**config.mk**
```make
export PLATFORM = ihp-sg13g2
export DESIGN_NAME = sync_debounce_flat
export DESIGN_NICKNAME = d
export VERILOG_FILES = /design/src/rtl/sync_debounce_if.sv /design/src/rtl/sync_debounce.sv /design/src/flat_wrapper.sv
export SDC_FILE = /design/constraint.sdc
export NUM_CORES = 1
export LEC_CHECK = 0
export ABC_AREA = 1
export BUFFER_PORTS_ARGS = -buffer_cell sg13g2_buf_2
export CAP_MARGIN = 15
export CORE_MARGIN = 24
export CORE_UTILIZATION = 25
export DETAILED_ROUTE_END_ITERATION = 6
export REMOVE_ABC_BUFFERS = 1
export SLEW_MARGIN = 15
export SYNTH_ARGS = -nofsm -noshare
export SYNTH_HDL_FRONTEND = slang
export SYNTH_HIERARCHICAL = 1
export SYNTH_SLANG_ARGS = --single-unit
```
**constraint.sdc**
```tcl
create_clock -name clk -period 1 [get_ports clk]
set_input_delay 0.25 -clock clk [delete_from_list [all_inputs] [get_ports clk]]
set_output_delay 0.25 -clock clk [all_outputs]
set_load 0.01 [all_outputs]
```
**src/rtl/sync_debounce_if.sv**
```systemverilog
// Board-input conditioner bus: raw inputs and sample strobe in,
// debounced levels and registered edge pulses out.
interface sync_debounce_if #(
  parameter int WIDTH = 4
);
  logic [WIDTH-1:0] i_in;
  logic             i_sample_en;
  logic [WIDTH-1:0] o_out;
  logic [WIDTH-1:0] o_rise;
  logic [WIDTH-1:0] o_fall;
  logic             o_any_edge;

  modport slave (
    input  i_in, i_sample_en,
    output o_out, o_rise, o_fall, o_any_edge
  );

  modport master (
    output i_in, i_sample_en,
    input  o_out, o_rise, o_fall, o_any_edge
  );
endinterface

```
**src/rtl/sync_debounce.sv**
```systemverilog
// Multi-channel synchroniser + debounce filter with registered rise/fall
// pulses; one lane instance per channel, lanes fully independent.
module sync_debounce_lane #(
  parameter int STAGES    = 2,
  parameter int DEBOUNCE  = 4,
  parameter bit RESET_VAL = 1'b0
) (
  input  logic clk,
  input  logic rst,
  input  logic i_in,
  input  logic i_sample_en,
  output logic o_out,
  output logic o_rise,
  output logic o_fall
);
  localparam int            CW   = $clog2(DEBOUNCE + 1);
  localparam logic [CW-1:0] LAST = CW'(DEBOUNCE - 1);

  logic [STAGES-1:0] r_sync;
  logic [CW-1:0]     r_cnt;
  logic              r_out;
  logic              r_rise;
  logic              r_fall;
  logic              w_s;

  assign w_s = r_sync[STAGES-1];

  // Sync chain runs every cycle; the strobe only gates the debounce count.
  always_ff @(posedge clk or posedge rst) begin
    if (rst) r_sync <= {STAGES{RESET_VAL}};
    else     r_sync <= {r_sync[STAGES-2:0], i_in};
  end

  always_ff @(posedge clk or posedge rst) begin
    if (rst) begin
      r_cnt  <= '0;
      r_out  <= RESET_VAL;
      r_rise <= 1'b0;
      r_fall <= 1'b0;
    end else begin
      r_rise <= 1'b0;
      r_fall <= 1'b0;
      if (w_s == r_out) begin
        r_cnt <= '0;
      end else if (i_sample_en) begin
        if (r_cnt == LAST) begin
          r_out  <= w_s;
          r_cnt  <= '0;
          r_rise <= w_s;
          r_fall <= ~w_s;
        end else begin
          r_cnt <= r_cnt + 1'b1;
        end
      end
    end
  end

  assign o_out  = r_out;
  assign o_rise = r_rise;
  assign o_fall = r_fall;
endmodule

module sync_debounce #(
  parameter int WIDTH     = 4,
  parameter int STAGES    = 2,
  parameter int DEBOUNCE  = 4,
  parameter bit RESET_VAL = 1'b0
) (
  input  logic            clk,
  input  logic            rst,
  sync_debounce_if.slave  bus
);
  logic [WIDTH-1:0] w_out;
  logic [WIDTH-1:0] w_rise;
  logic [WIDTH-1:0] w_fall;

  for (genvar g = 0; g < WIDTH; g++) begin : g_lane
    sync_debounce_lane #(
      .STAGES    (STAGES),
      .DEBOUNCE  (DEBOUNCE),
      .RESET_VAL (RESET_VAL)
    ) u_lane (
      .clk         (clk),
      .rst         (rst),
      .i_in        (bus.i_in[g]),
      .i_sample_en (bus.i_sample_en),
      .o_out       (w_out[g]),
      .o_rise      (w_rise[g]),
      .o_fall      (w_fall[g])
    );
  end

  assign bus.o_out      = w_out;
  assign bus.o_rise     = w_rise;
  assign bus.o_fall     = w_fall;
  // Built only from registered pulses, so no path from raw inputs.
  assign bus.o_any_edge = |(w_rise | w_fall);
endmodule

```
**src/flat_wrapper.sv**
```systemverilog
// flat-port wrapper written by rule: the top's interface ports become plain ports
module sync_debounce_flat 
#(
  parameter int WIDTH     = 4,
  parameter int STAGES    = 2,
  parameter int DEBOUNCE  = 4,
  parameter bit RESET_VAL = 1'b0
)
  (clk, rst, bus_i_in, bus_i_sample_en, bus_o_out, bus_o_rise, bus_o_fall, bus_o_any_edge);
  sync_debounce_if #(.WIDTH(WIDTH)) bus_i ();
  input  logic clk;
  input  logic rst;
  input wire logic [$bits(bus_i.i_in)-1:0] bus_i_in;
  input wire logic [$bits(bus_i.i_sample_en)-1:0] bus_i_sample_en;
  output wire logic [$bits(bus_i.o_out)-1:0] bus_o_out;
  output wire logic [$bits(bus_i.o_rise)-1:0] bus_o_rise;
  output wire logic [$bits(bus_i.o_fall)-1:0] bus_o_fall;
  output wire logic [$bits(bus_i.o_any_edge)-1:0] bus_o_any_edge;
  assign bus_i.i_in = bus_i_in;
  assign bus_i.i_sample_en = bus_i_sample_en;
  assign bus_o_out = bus_i.o_out;
  assign bus_o_rise = bus_i.o_rise;
  assign bus_o_fall = bus_i.o_fall;
  assign bus_o_any_edge = bus_i.o_any_edge;
  sync_debounce #(.WIDTH(WIDTH), .STAGES(STAGES), .DEBOUNCE(DEBOUNCE), .RESET_VAL(RESET_VAL)) u_core (.clk(clk), .rst(rst), .bus(bus_i));
endmodule
```
**ihp-sg13g2_excerpts/config.mk**
```make
# From ihp-sg13g2/config.mk (excerpt)
# The design's config.mk overrides what is set with ?=.
export DONT_USE_CELLS += \
sg13g2_lgcp_1 \
sg13g2_sighold \
sg13g2_slgcp_1 \
sg13g2_dfrbp_2
export MIN_ROUTING_LAYER    ?= Metal2
export MAX_ROUTING_LAYER    ?= Metal5
```
**ihp-sg13g2_excerpts/tech.lef**
```lef
# From ihp-sg13g2/lef/sg13g2_tech.lef (excerpt)
LAYER Metal1
  TYPE ROUTING ;
  DIRECTION HORIZONTAL ;
  PITCH 0.42 ;
  WIDTH 0.16 ;
END Metal1
LAYER Metal2
  TYPE ROUTING ;
  DIRECTION VERTICAL ;
  PITCH 0.48 ;
  WIDTH 0.20 ;
END Metal2
LAYER Metal3
  TYPE ROUTING ;
  DIRECTION HORIZONTAL ;
  PITCH 0.42 ;
  WIDTH 0.20 ;
END Metal3
LAYER Metal4
  TYPE ROUTING ;
  DIRECTION VERTICAL ;
  PITCH 0.48 ;
  WIDTH 0.20 ;
END Metal4
LAYER Metal5
  TYPE ROUTING ;
  DIRECTION HORIZONTAL ;
  PITCH 0.42 ;
  WIDTH 0.20 ;
END Metal5
# From ihp-sg13g2/lef/sg13g2_stdcell.lef (excerpt)
SITE CoreSite
  CLASS CORE ;
  SIZE 0.48 BY 3.78 ;
END CoreSite
```
**ihp-sg13g2_excerpts/setRC.tcl**
```tcl
# From ihp-sg13g2/setRC.tcl (excerpt)
# kohm/um and pF/um, for estimates until the routed wires are extracted.
set_layer_rc -layer Metal2 -resistance 2.53519E-03 -capacitance 1.69121E-04
set_layer_rc -layer Metal3 -resistance 1.54329E-03 -capacitance 1.82832E-04
set_layer_rc -layer Metal4 -resistance 6.31424E-04 -capacitance 1.66454E-04
set_layer_rc -layer Metal5 -resistance 6.84051E-04 -capacitance 8.57431E-05
set_wire_rc -signal -resistance 2.07259E-03 -capacitance 1.73072E-04
set_wire_rc -clock -resistance 2.48603E-03 -capacitance 1.44812E-04
```
**ihp-sg13g2_excerpts/cells.lib**
```liberty
/* Parts of the Liberty data used for synthesis and timing (excerpt, values as in the source).
   Cells: for some kinds of gate, the type with the most total area after synthesis. Some cells of
   the worst setup path after synthesis are included. Delay tables are given for some arcs of that
   path. Further tables are examples, with their first few index points only. Other cells,
   attributes and tables are omitted. */
/* ihp-sg13g2/lib/sg13g2_stdcell_typ_1p20V_25C.lib */
library (sg13g2_stdcell_typ_1p20V_25C) {
  delay_model : table_lookup;
  capacitive_load_unit (1,pf);
  leakage_power_unit : "1pW";
  time_unit : "1ns";
  voltage_unit : "1V";
  nom_temperature : 25;
  nom_voltage : 1.2;
  operating_conditions (sg13g2_stdcell_typ_1p20V_25C) {
    process : 1;
    temperature : 25;
    voltage : 1.2;
  }
  power_lut_template (POWER_7x7ds1) {
    variable_1 : input_transition_time;
    variable_2 : total_output_net_capacitance;
  }
  lu_table_template (TIMING_DELAY_7x7ds1) {
    variable_1 : input_net_transition;
    variable_2 : total_output_net_capacitance;
  }
  power_lut_template (passive_POWER_7x1ds1) {
    variable_1 : input_transition_time;
  }
  cell (sg13g2_dfrbpq_1) {
    area : 48.9888;
    cell_leakage_power : 510.516;
    pin (Q) {
      direction : "output";
      function : "IQ";
      timing () {
        related_pin : "CLK";
        timing_sense : non_unate;
        timing_type : rising_edge;
        cell_fall (TIMING_DELAY_7x7ds1) {
          index_1 ("0.0186, 0.0966, 0.174, 0.3294, 0.6408, 1.263, 2.5074");
          index_2 ("0.001, 0.0234, 0.039, 0.0648, 0.108, 0.18, 0.3");
          values ( \
            "0.154285, 0.209118, 0.243731, 0.300859, 0.396453, 0.555453, 0.820278", \
            "0.191894, 0.246853, 0.281603, 0.338701, 0.434144, 0.593605, 0.857955", \
            "0.217177, 0.272107, 0.306819, 0.363899, 0.459339, 0.618299, 0.883161", \
            "0.253708, 0.308658, 0.343414, 0.400468, 0.495945, 0.654813, 0.919667", \
            "0.304544, 0.359502, 0.394272, 0.451322, 0.546755, 0.705678, 0.97054", \
            "0.373717, 0.428682, 0.463415, 0.520528, 0.615938, 0.774976, 1.03977", \
            "0.460282, 0.51517, 0.549932, 0.607023, 0.702482, 0.861511, 1.12629" \
          );
        }
      }
    }
    pin (CLK) {
      direction : "input";
      capacitance : 0.00276968;
      rise_capacitance : 0.00296935;
      fall_capacitance : 0.00253673;
      internal_power () {
        rise_power (passive_POWER_7x1ds1) {
          index_1 ("0.0186, 0.0966, 0.174");
          values ( \
            "0.0110468, 0.0106605, 0.0106869" \
          );
        }
      }
    }
    pin (D) {
      direction : "input";
      capacitance : 0.00141962;
      rise_capacitance : 0.00140953;
      fall_capacitance : 0.00142972;
    }
    pin (RESET_B) {
      direction : "input";
      capacitance : 0.00508666;
      rise_capacitance : 0.00509659;
      fall_capacitance : 0.00507838;
    }
    ff (IQ,IQN) {
      clear : "RESET_B'";
      clocked_on : "CLK";
      next_state : "D";
    }
  }
  cell (sg13g2_inv_1) {
    area : 5.4432;
    cell_leakage_power : 63.0032;
    pin (Y) {
      direction : "output";
      function : "!(A)";
    }
    pin (A) {
      direction : "input";
      capacitance : 0.00286745;
      rise_capacitance : 0.0029192;
      fall_capacitance : 0.00281571;
    }
  }
  cell (sg13g2_nand2_1) {
    area : 7.2576;
    cell_leakage_power : 81.2456;
    pin (Y) {
      direction : "output";
      function : "!(A*B)";
    }
    pin (A) {
      direction : "input";
      capacitance : 0.00288593;
      rise_capacitance : 0.00292764;
      fall_capacitance : 0.00284422;
    }
    pin (B) {
      direction : "input";
      capacitance : 0.00297812;
      rise_capacitance : 0.00309603;
      fall_capacitance : 0.0028602;
    }
  }
  cell (sg13g2_nor2_1) {
    area : 7.2576;
    cell_leakage_power : 82.9235;
    pin (Y) {
      direction : "output";
      function : "!(A+B)";
      internal_power () {
        related_pin : "B";
        rise_power (POWER_7x7ds1) {
          index_1 ("0.0186, 0.0966");
          index_2 ("0.001, 0.0234");
          values ( \
            "0.00214703, 0.00254861", \
            "0.00206685, 0.00230515" \
          );
        }
      }
    }
    pin (A) {
      direction : "input";
      capacitance : 0.00304068;
      rise_capacitance : 0.00301218;
      fall_capacitance : 0.00306918;
    }
    pin (B) {
      direction : "input";
      capacitance : 0.00291906;
      rise_capacitance : 0.00299277;
      fall_capacitance : 0.00284534;
    }
  }
  cell (sg13g2_nor2_2) {
    area : 10.8864;
    pin (Y) {
      direction : "output";
      function : "!(A+B)";
      timing () {
        related_pin : "A";
        timing_sense : negative_unate;
        timing_type : combinational;
        cell_rise (TIMING_DELAY_7x7ds1) {
          index_1 ("0.0186, 0.0966, 0.174, 0.3294, 0.6408, 1.263, 2.5074");
          index_2 ("0.001, 0.0234, 0.039, 0.0648, 0.108, 0.18, 0.3");
          values ( \
            "0.0393946, 0.106203, 0.15156, 0.226241, 0.351065, 0.55913, 0.905332", \
            "0.0627281, 0.136898, 0.183051, 0.258155, 0.383367, 0.591488, 0.938075", \
            "0.0745904, 0.16073, 0.209575, 0.286174, 0.411712, 0.620061, 0.966714", \
            "0.0886413, 0.198483, 0.254663, 0.338018, 0.468399, 0.678387, 1.02547", \
            "0.103554, 0.253653, 0.325128, 0.424193, 0.570256, 0.792368, 1.14477", \
            "0.12346, 0.326083, 0.422011, 0.551189, 0.728166, 0.984079, 1.36435", \
            "0.151259, 0.4223, 0.551574, 0.725507, 0.961217, 1.27751, 1.72753" \
          );
        }
      }
    }
    pin (A) {
      direction : "input";
      capacitance : 0.00580332;
      rise_capacitance : 0.0057576;
      fall_capacitance : 0.00584904;
    }
    pin (B) {
      direction : "input";
      capacitance : 0.00560432;
      rise_capacitance : 0.00575112;
      fall_capacitance : 0.00545751;
    }
  }
  cell (sg13g2_xor2_1) {
    area : 14.5152;
    cell_leakage_power : 184.817;
    pin (X) {
      direction : "output";
      function : "(A^B)";
    }
    pin (A) {
      direction : "input";
      capacitance : 0.00574527;
      rise_capacitance : 0.00581365;
      fall_capacitance : 0.00567688;
    }
    pin (B) {
      direction : "input";
      capacitance : 0.00513561;
      rise_capacitance : 0.00521677;
      fall_capacitance : 0.00505445;
    }
  }
}
```
# Yosys cells after proc, flatten, opt, wreduce, memory -nomap -nowiden
# Index checks and enable logic that the tools add are counted.
# W data, S select, Z words.
[word_totals]
register_bits = 32
memories = 0
out_inout_bits = 13
mem_bits_rw = 0
mem_bits_ro = 0
latch_bits = 0
[classes]
n_eq_ne = 8
n_addsub = 4
shifts = 0
muxes = 36
multipliers = 0
n_reduce_logical = 9
order_cmp = 0
div = 0
n_bitwise = 9
[ops]
columns = ["op", "n"]
rows = [
  ["$mux W3", 12],
  ["$mux W1", 24],
  ["$add A3 B1 Y3 const B", 4],
  ["$eq A3 B2 Y1 const B", 4],
  ["$reduce_and A3 Y1", 4],
  ["$not A1 Y1", 8],
  ["$reduce_bool A2 Y1", 4],
  ["$eq A1 B1 Y1", 4],
  ["$or A4 B4 Y4", 1],
  ["$reduce_or A4 Y1", 1],
]

# Longest topological paths before layout
[depth]
word_depth = 4
ltp_mapped = 5
depth_no_buf = 5

# By module
# Netlist, hierarchy kept.
[modules_own_cells]
columns = ["module", "instances", "area_each_um2", "cells_each", "seq_area_each_um2"]
rows = [
  ["sync_debounce_lane", 4, 604.2, 35, 391.9],
  ["sync_debounce", 1, 114.3, 14, 0.0],
]

# Worst setup path after synthesis
# No wires, ideal clock.
[synth_path]
path_kind = "flip-flop to output port"
start = "register u_core.g_lane[0].u_lane.r_fall"
end = "output port bus_o_any_edge"
t_arrival_ns = 0.390
path_slack_ns = 0.360
path_stages_with_launch = 5
required_time_ns = 0.750
n_path_buf = 0
path_cell_list = "dfrbpq_1 > inv_2 > nand2_2 > nor2_2 > nand2_1"
[synth_between]
elab_chain_cells = 2
[synth_lines]
columns = ["element", "line", "rtl"]
rows = [
  ["start, declared", "sync_debounce.sv:23", "logic r_fall;"],
  ["start signal, assigned", "sync_debounce.sv:50", "r_fall <= ~w_s;"],
  ["$or A4 B4 Y4", "sync_debounce.sv:97", "assign bus.o_any_edge = |(w_rise | w_fall);"],
  ["$reduce_or A4 Y1", "sync_debounce.sv:97", ""],
  ["end, declared", "flat_wrapper.sv:18", "output wire logic [$bits(bus_i.o_any_edge)-1:0] bus_o_any_edge;"],
]
# Every way passes these cells.

# Worst setup path in the final report
[layout_path]
start = "register u_core.g_lane[2].u_lane.r_rise"
end = "output port bus_o_any_edge"
[layout_between]
elab_chain_cells = 2
[layout_lines]
columns = ["element", "line", "rtl"]
rows = [
  ["start, declared", "sync_debounce.sv:22", "logic r_rise;"],
  ["start signal, assigned", "sync_debounce.sv:49", "r_rise <= w_s;"],
  ["$or A4 B4 Y4", "sync_debounce.sv:97", ""],
  ["$reduce_or A4 Y1", "sync_debounce.sv:97", ""],
]
# Every way passes these cells.

# The excerpt's cells in the synthesized netlist
[synth_cells_by_type]
columns = ["cell_type", "n", "area_um2"]
rows = [
  ["dfrbpq_1", 32, 1567.6],
  ["nor2_1", 25, 181.4],
  ["nand2_1", 22, 159.7],
  ["inv_1", 28, 152.4],
  ["xor2_1", 4, 58.1],
  ["nor2_2", 5, 54.4],
  ["other types (6)", 38, 357.4],
  ["all cells", 154, 2531.1],
]

# Cell delays on the worst setup path before layout
# No wires, ideal clock.
[synth_path_start]
path_kind = "flip-flop to output port"
launch_clock_arrival_ns = 0.0000
[synth_path_arcs]
columns = ["cell_type", "arc", "edge_in_out", "input_slew_ns", "fanout", "load_cap_pF", "cell_delay_ns", "t_out_ns"]
rows = [
  ["dfrbpq_1", "CLK to Q", "rise to fall", 0.0000, 2, 0.0156, 0.1810, 0.1810],
  ["inv_2", "A to Y", "fall to rise", 0.0563, 1, 0.0060, 0.0341, 0.2150],
  ["nand2_2", "B to Y", "rise to fall", 0.0268, 1, 0.0058, 0.0467, 0.2618],
  ["nor2_2", "A to Y", "fall to rise", 0.0315, 1, 0.0031, 0.0496, 0.3114],
  ["nand2_1", "B to Y", "rise to fall", 0.0358, 1, 0.0100, 0.0790, 0.3904],
]
[synth_capture]
t_arrival_ns = 0.3904
required_time_ns = 0.7500
path_slack_ns = 0.3596

==> run_results.csv <==
group,metric,value,unit
outcome,run_status,"complete, no violations",
sta,tns,0,ns
grt,grt_antenna_before_repair,0,
sta,report.final.hold_viol_count,0,
worst_hold_path,holdPathStages,1,
setup_path,arrival,0.70,ns
grt,grt_overflow,0,
finish,fin_cells,186,
synth,synth_seq_cells,32,
finish,regArea,1570,um^2
pwr,clkPwrFrac,18.4,%
finish,syn2layout_area_growth,14.9,%
floorplan,fp-row-count,25,
synth,netlist_instances,154,
routing,vias_per_cell,4.67,
floorplan,pin_count,20,
finish,antenna_cells,0,
setup_path,cp_cell_sequence,"inv_2 > nand2_2 > nor2_2 > nand2_2 > buf_2",
setup_path,cp.required,0.75,ns
setup_path,crit_path_top_delay_cell,"dfrbpq_1",
setup_path,cp.depth,5,
clocking,clockBufferDepth,2,
synth,ys_seq_area_share,61.9,%
clocking,htreeDepth,3,
pwr,p_sw,684,uW
setup_path,endpoint_kind,"output port",
setup_path,cp_slowest_stage_delay,0.18,ns
floorplan,tapCellCount,0,
clocking,cts_sinks,32,
setup_path,start_kind,"flip-flop",
clocking,cts_tree,"built",
clocking,hold_buffers,0,
floorplan,die_area,22100,um^2
routing,initialDrtViolationCount,11,
placed_design,place.gp.congestion,0.483,
synth,synth.distinct_cells,12,
finish,layout_commonest_cell,"dfrbpq_1",
placed_design,dp.cells,176,
routing,wl_per_cell,18.8,um
sta,period_share,94.8,%
routing,ant_nets,0,
setup_path,crit_type,"flip-flop to output port",
setup_path,path_common_cell,"nand2_2",
finish,multi_input_comb_area,771,um^2
routing,vias,869,
sta,holdWs,0.114,ns
sta,skew,0.00305,ns
sta,slew_violations,0,
clocking,clk_pin_slew,0.04,ns
pwr,combPwrFrac,14.5,%
pwr,p_leak,0.422,uW
run,maxCapViolations,0,
clocking,root_buffer,"buf_4",
grt,grt.total_usage,2.37,%
finish,drive_gt1_share,32.3,%
routing,drt_pass1_iterations,3,
floorplan,fp.dieW,149,um
synth,netlist_top_cells_area,"dfrbpq_1 62%, nor2_1 7.2%, nand2_1 6.3%, inv_1 6.0%, nand2_2 6.0%",
finish,layout_common_cells,"31 x dfrbpq_1, 28 x inv_1, 24 x nor2_1",
floorplan,core,9480,um^2
pwr,cellInternalPower,2610,uW
grt,grt_max_degree,9,
synth,syn_area_per_cell,16.4,um^2
sta,setup_ws,0.0519,ns
pwr,peakVddDrop,6.24,mV
clocking,cts_buffers,9,
clocking,clk_latency,0.22,ns
placed_design,preCtsSetupSlack,0.158,ns
setup_path,path_buf_inv,2,
floorplan,dieHeight,149,um
pwr,seqPwrFrac,67.1,%
setup_path,ff2ff_path_depth,3,
synth,syn_area,2530,um^2
sta,drv_fanout,0,
synth,yosys_warnings,8,
setup_path,cp_top_family,"simple AND/OR/NAND/NOR gates",
worst_hold_path,hold_class,"primary input to flip-flop",
placed_design,numPortBuffers,19,
finish,finalNetCount,195,
setup_path,worstPathMaxFanout,2,
sta,report.final.setup_viol,0,
synth,synth_top_area_cell,"dfrbpq_1",
routing,drt-total-wl,3490,um
finish,fill_cells,635,
grt,grt_pass1_vias,932,
pwr,p_per_area,1130,nW/um^2
sta,worst_pin_slew,0.221,ns
synth,yosys.area.top_type_share,61.9,%
sta,max_freq,1050,MHz
sta,min_period,0.948,ns
grt,grt_pass1_wl,5410,um
placed_design,dpl.hpwl,2730,um
routing,drc,0,
pwr,power_switching_share,20.8,%
sta,rsz0062_at_grt,"yes",
floorplan,initial_utilization,26.7,%
sta,slew_headroom,91.2,%
layer usage:
metal / up-vias / GRT usage [%] / wire (um)
Metal5: - / 0 / 0
Metal4: 0 / 0 / 0
Metal3: 0 / 4.34 / 1610
Metal2: 326 / 5.23 / 1880
Metal1: 543 / - / -
cells in the mapped netlist:
master and n:
nor2_2 5, and2_1 4, dfrbpq_1 32, nand2_1 22, inv_2 7, nand3_1 4
nand2b_1 1, inv_1 28, xor2_1 4, nor2_1 25, nand2_2 14, nor3_1 8
final cells by class:
type / instances / share of cell area, %
Clock buffer: 9 / 4.49
Inverter: 35 / 6.99
Multi-Input combinational cell: 87 / 26.5
Sequential cell: 32 / 54.0
Timing Repair Buffer: 23 / 8.05
final timing paths:
check                                                          endpoint                                        start  slack [ns]
min in group asynchronous   u_core/g_lane[0].u_lane/r_sync[1]$_DFF_PP0_                                          rst        0.44
max reg2reg                u_core/g_lane[0].u_lane/r_cnt[2]$_DFFE_PP0P_    u_core/g_lane[0].u_lane/o_out$_DFFE_PP0P_        0.33
min                         u_core/g_lane[1].u_lane/r_sync[0]$_DFF_PP0_                                  bus_i_in[1]        0.11
max                                                      bus_o_any_edge     u_core/g_lane[2].u_lane/o_rise$_DFF_PP0_        0.05
max in group asynchronous      u_core/g_lane[2].u_lane/o_rise$_DFF_PP0_                                          rst        0.53
min reg2reg                 u_core/g_lane[3].u_lane/r_sync[1]$_DFF_PP0_  u_core/g_lane[3].u_lane/r_sync[0]$_DFF_PP0_        0.19
power groups by stage:
stage	registers [uW]	logic [uW]	clock network, uW
floorplan	2210	314	0
global placement	2220	480	0
detailed placement	2230	486	0
CTS	2210	489	630
global route	2240	556	686
finish	2210	475	606
logic make-up (layout without fill, tap and decap cells):
kind of cell	Yosys count	count (layout)	synth area share [%]
and+or+nand+nor	83	83	27.7
buffers and inverters	35	67	8.03
DFF	32	32	61.9
xor gates and xnor gates	4	4	2.29
metrics by stage:
stage | power [uW] | util, % | cell area [um^2]
final | 3290 | 30.7 | 2910
after global routing | 3480 | 30.7 | 2910
after CTS | 3330 | 30.5 | 2890
after detailed placement | 2720 | 29.1 | 2760
after global placement | 2700 | 29.1 | 2760
after floorplan | 2530 | - | 2530
worst register-to-register path, stage delays in order, from the launching register on:
cell and delay (ns):
dfrbpq_1 0.23, xor2_1 0.16, nand2_2 0.07, nor2_1 0.08
flip-flops by register name, indices dropped and copies added, names as in the netlist:
name                         flops
u_core/g_lane.u_lane/r_cnt      12
u_core/g_lane.u_lane/r_sync      8
u_core/g_lane.u_lane/o_fall      4
u_core/g_lane.u_lane/o_out       4
u_core/g_lane.u_lane/o_rise      4
timing repair:
action | 4_1_cts | 5_1_grt
setup buffers | 0 | 1
resized for setup | 0 | 4
setup endpoints to repair | 0 | 1
No activity file was read; power rests on OpenSTA's default activity.
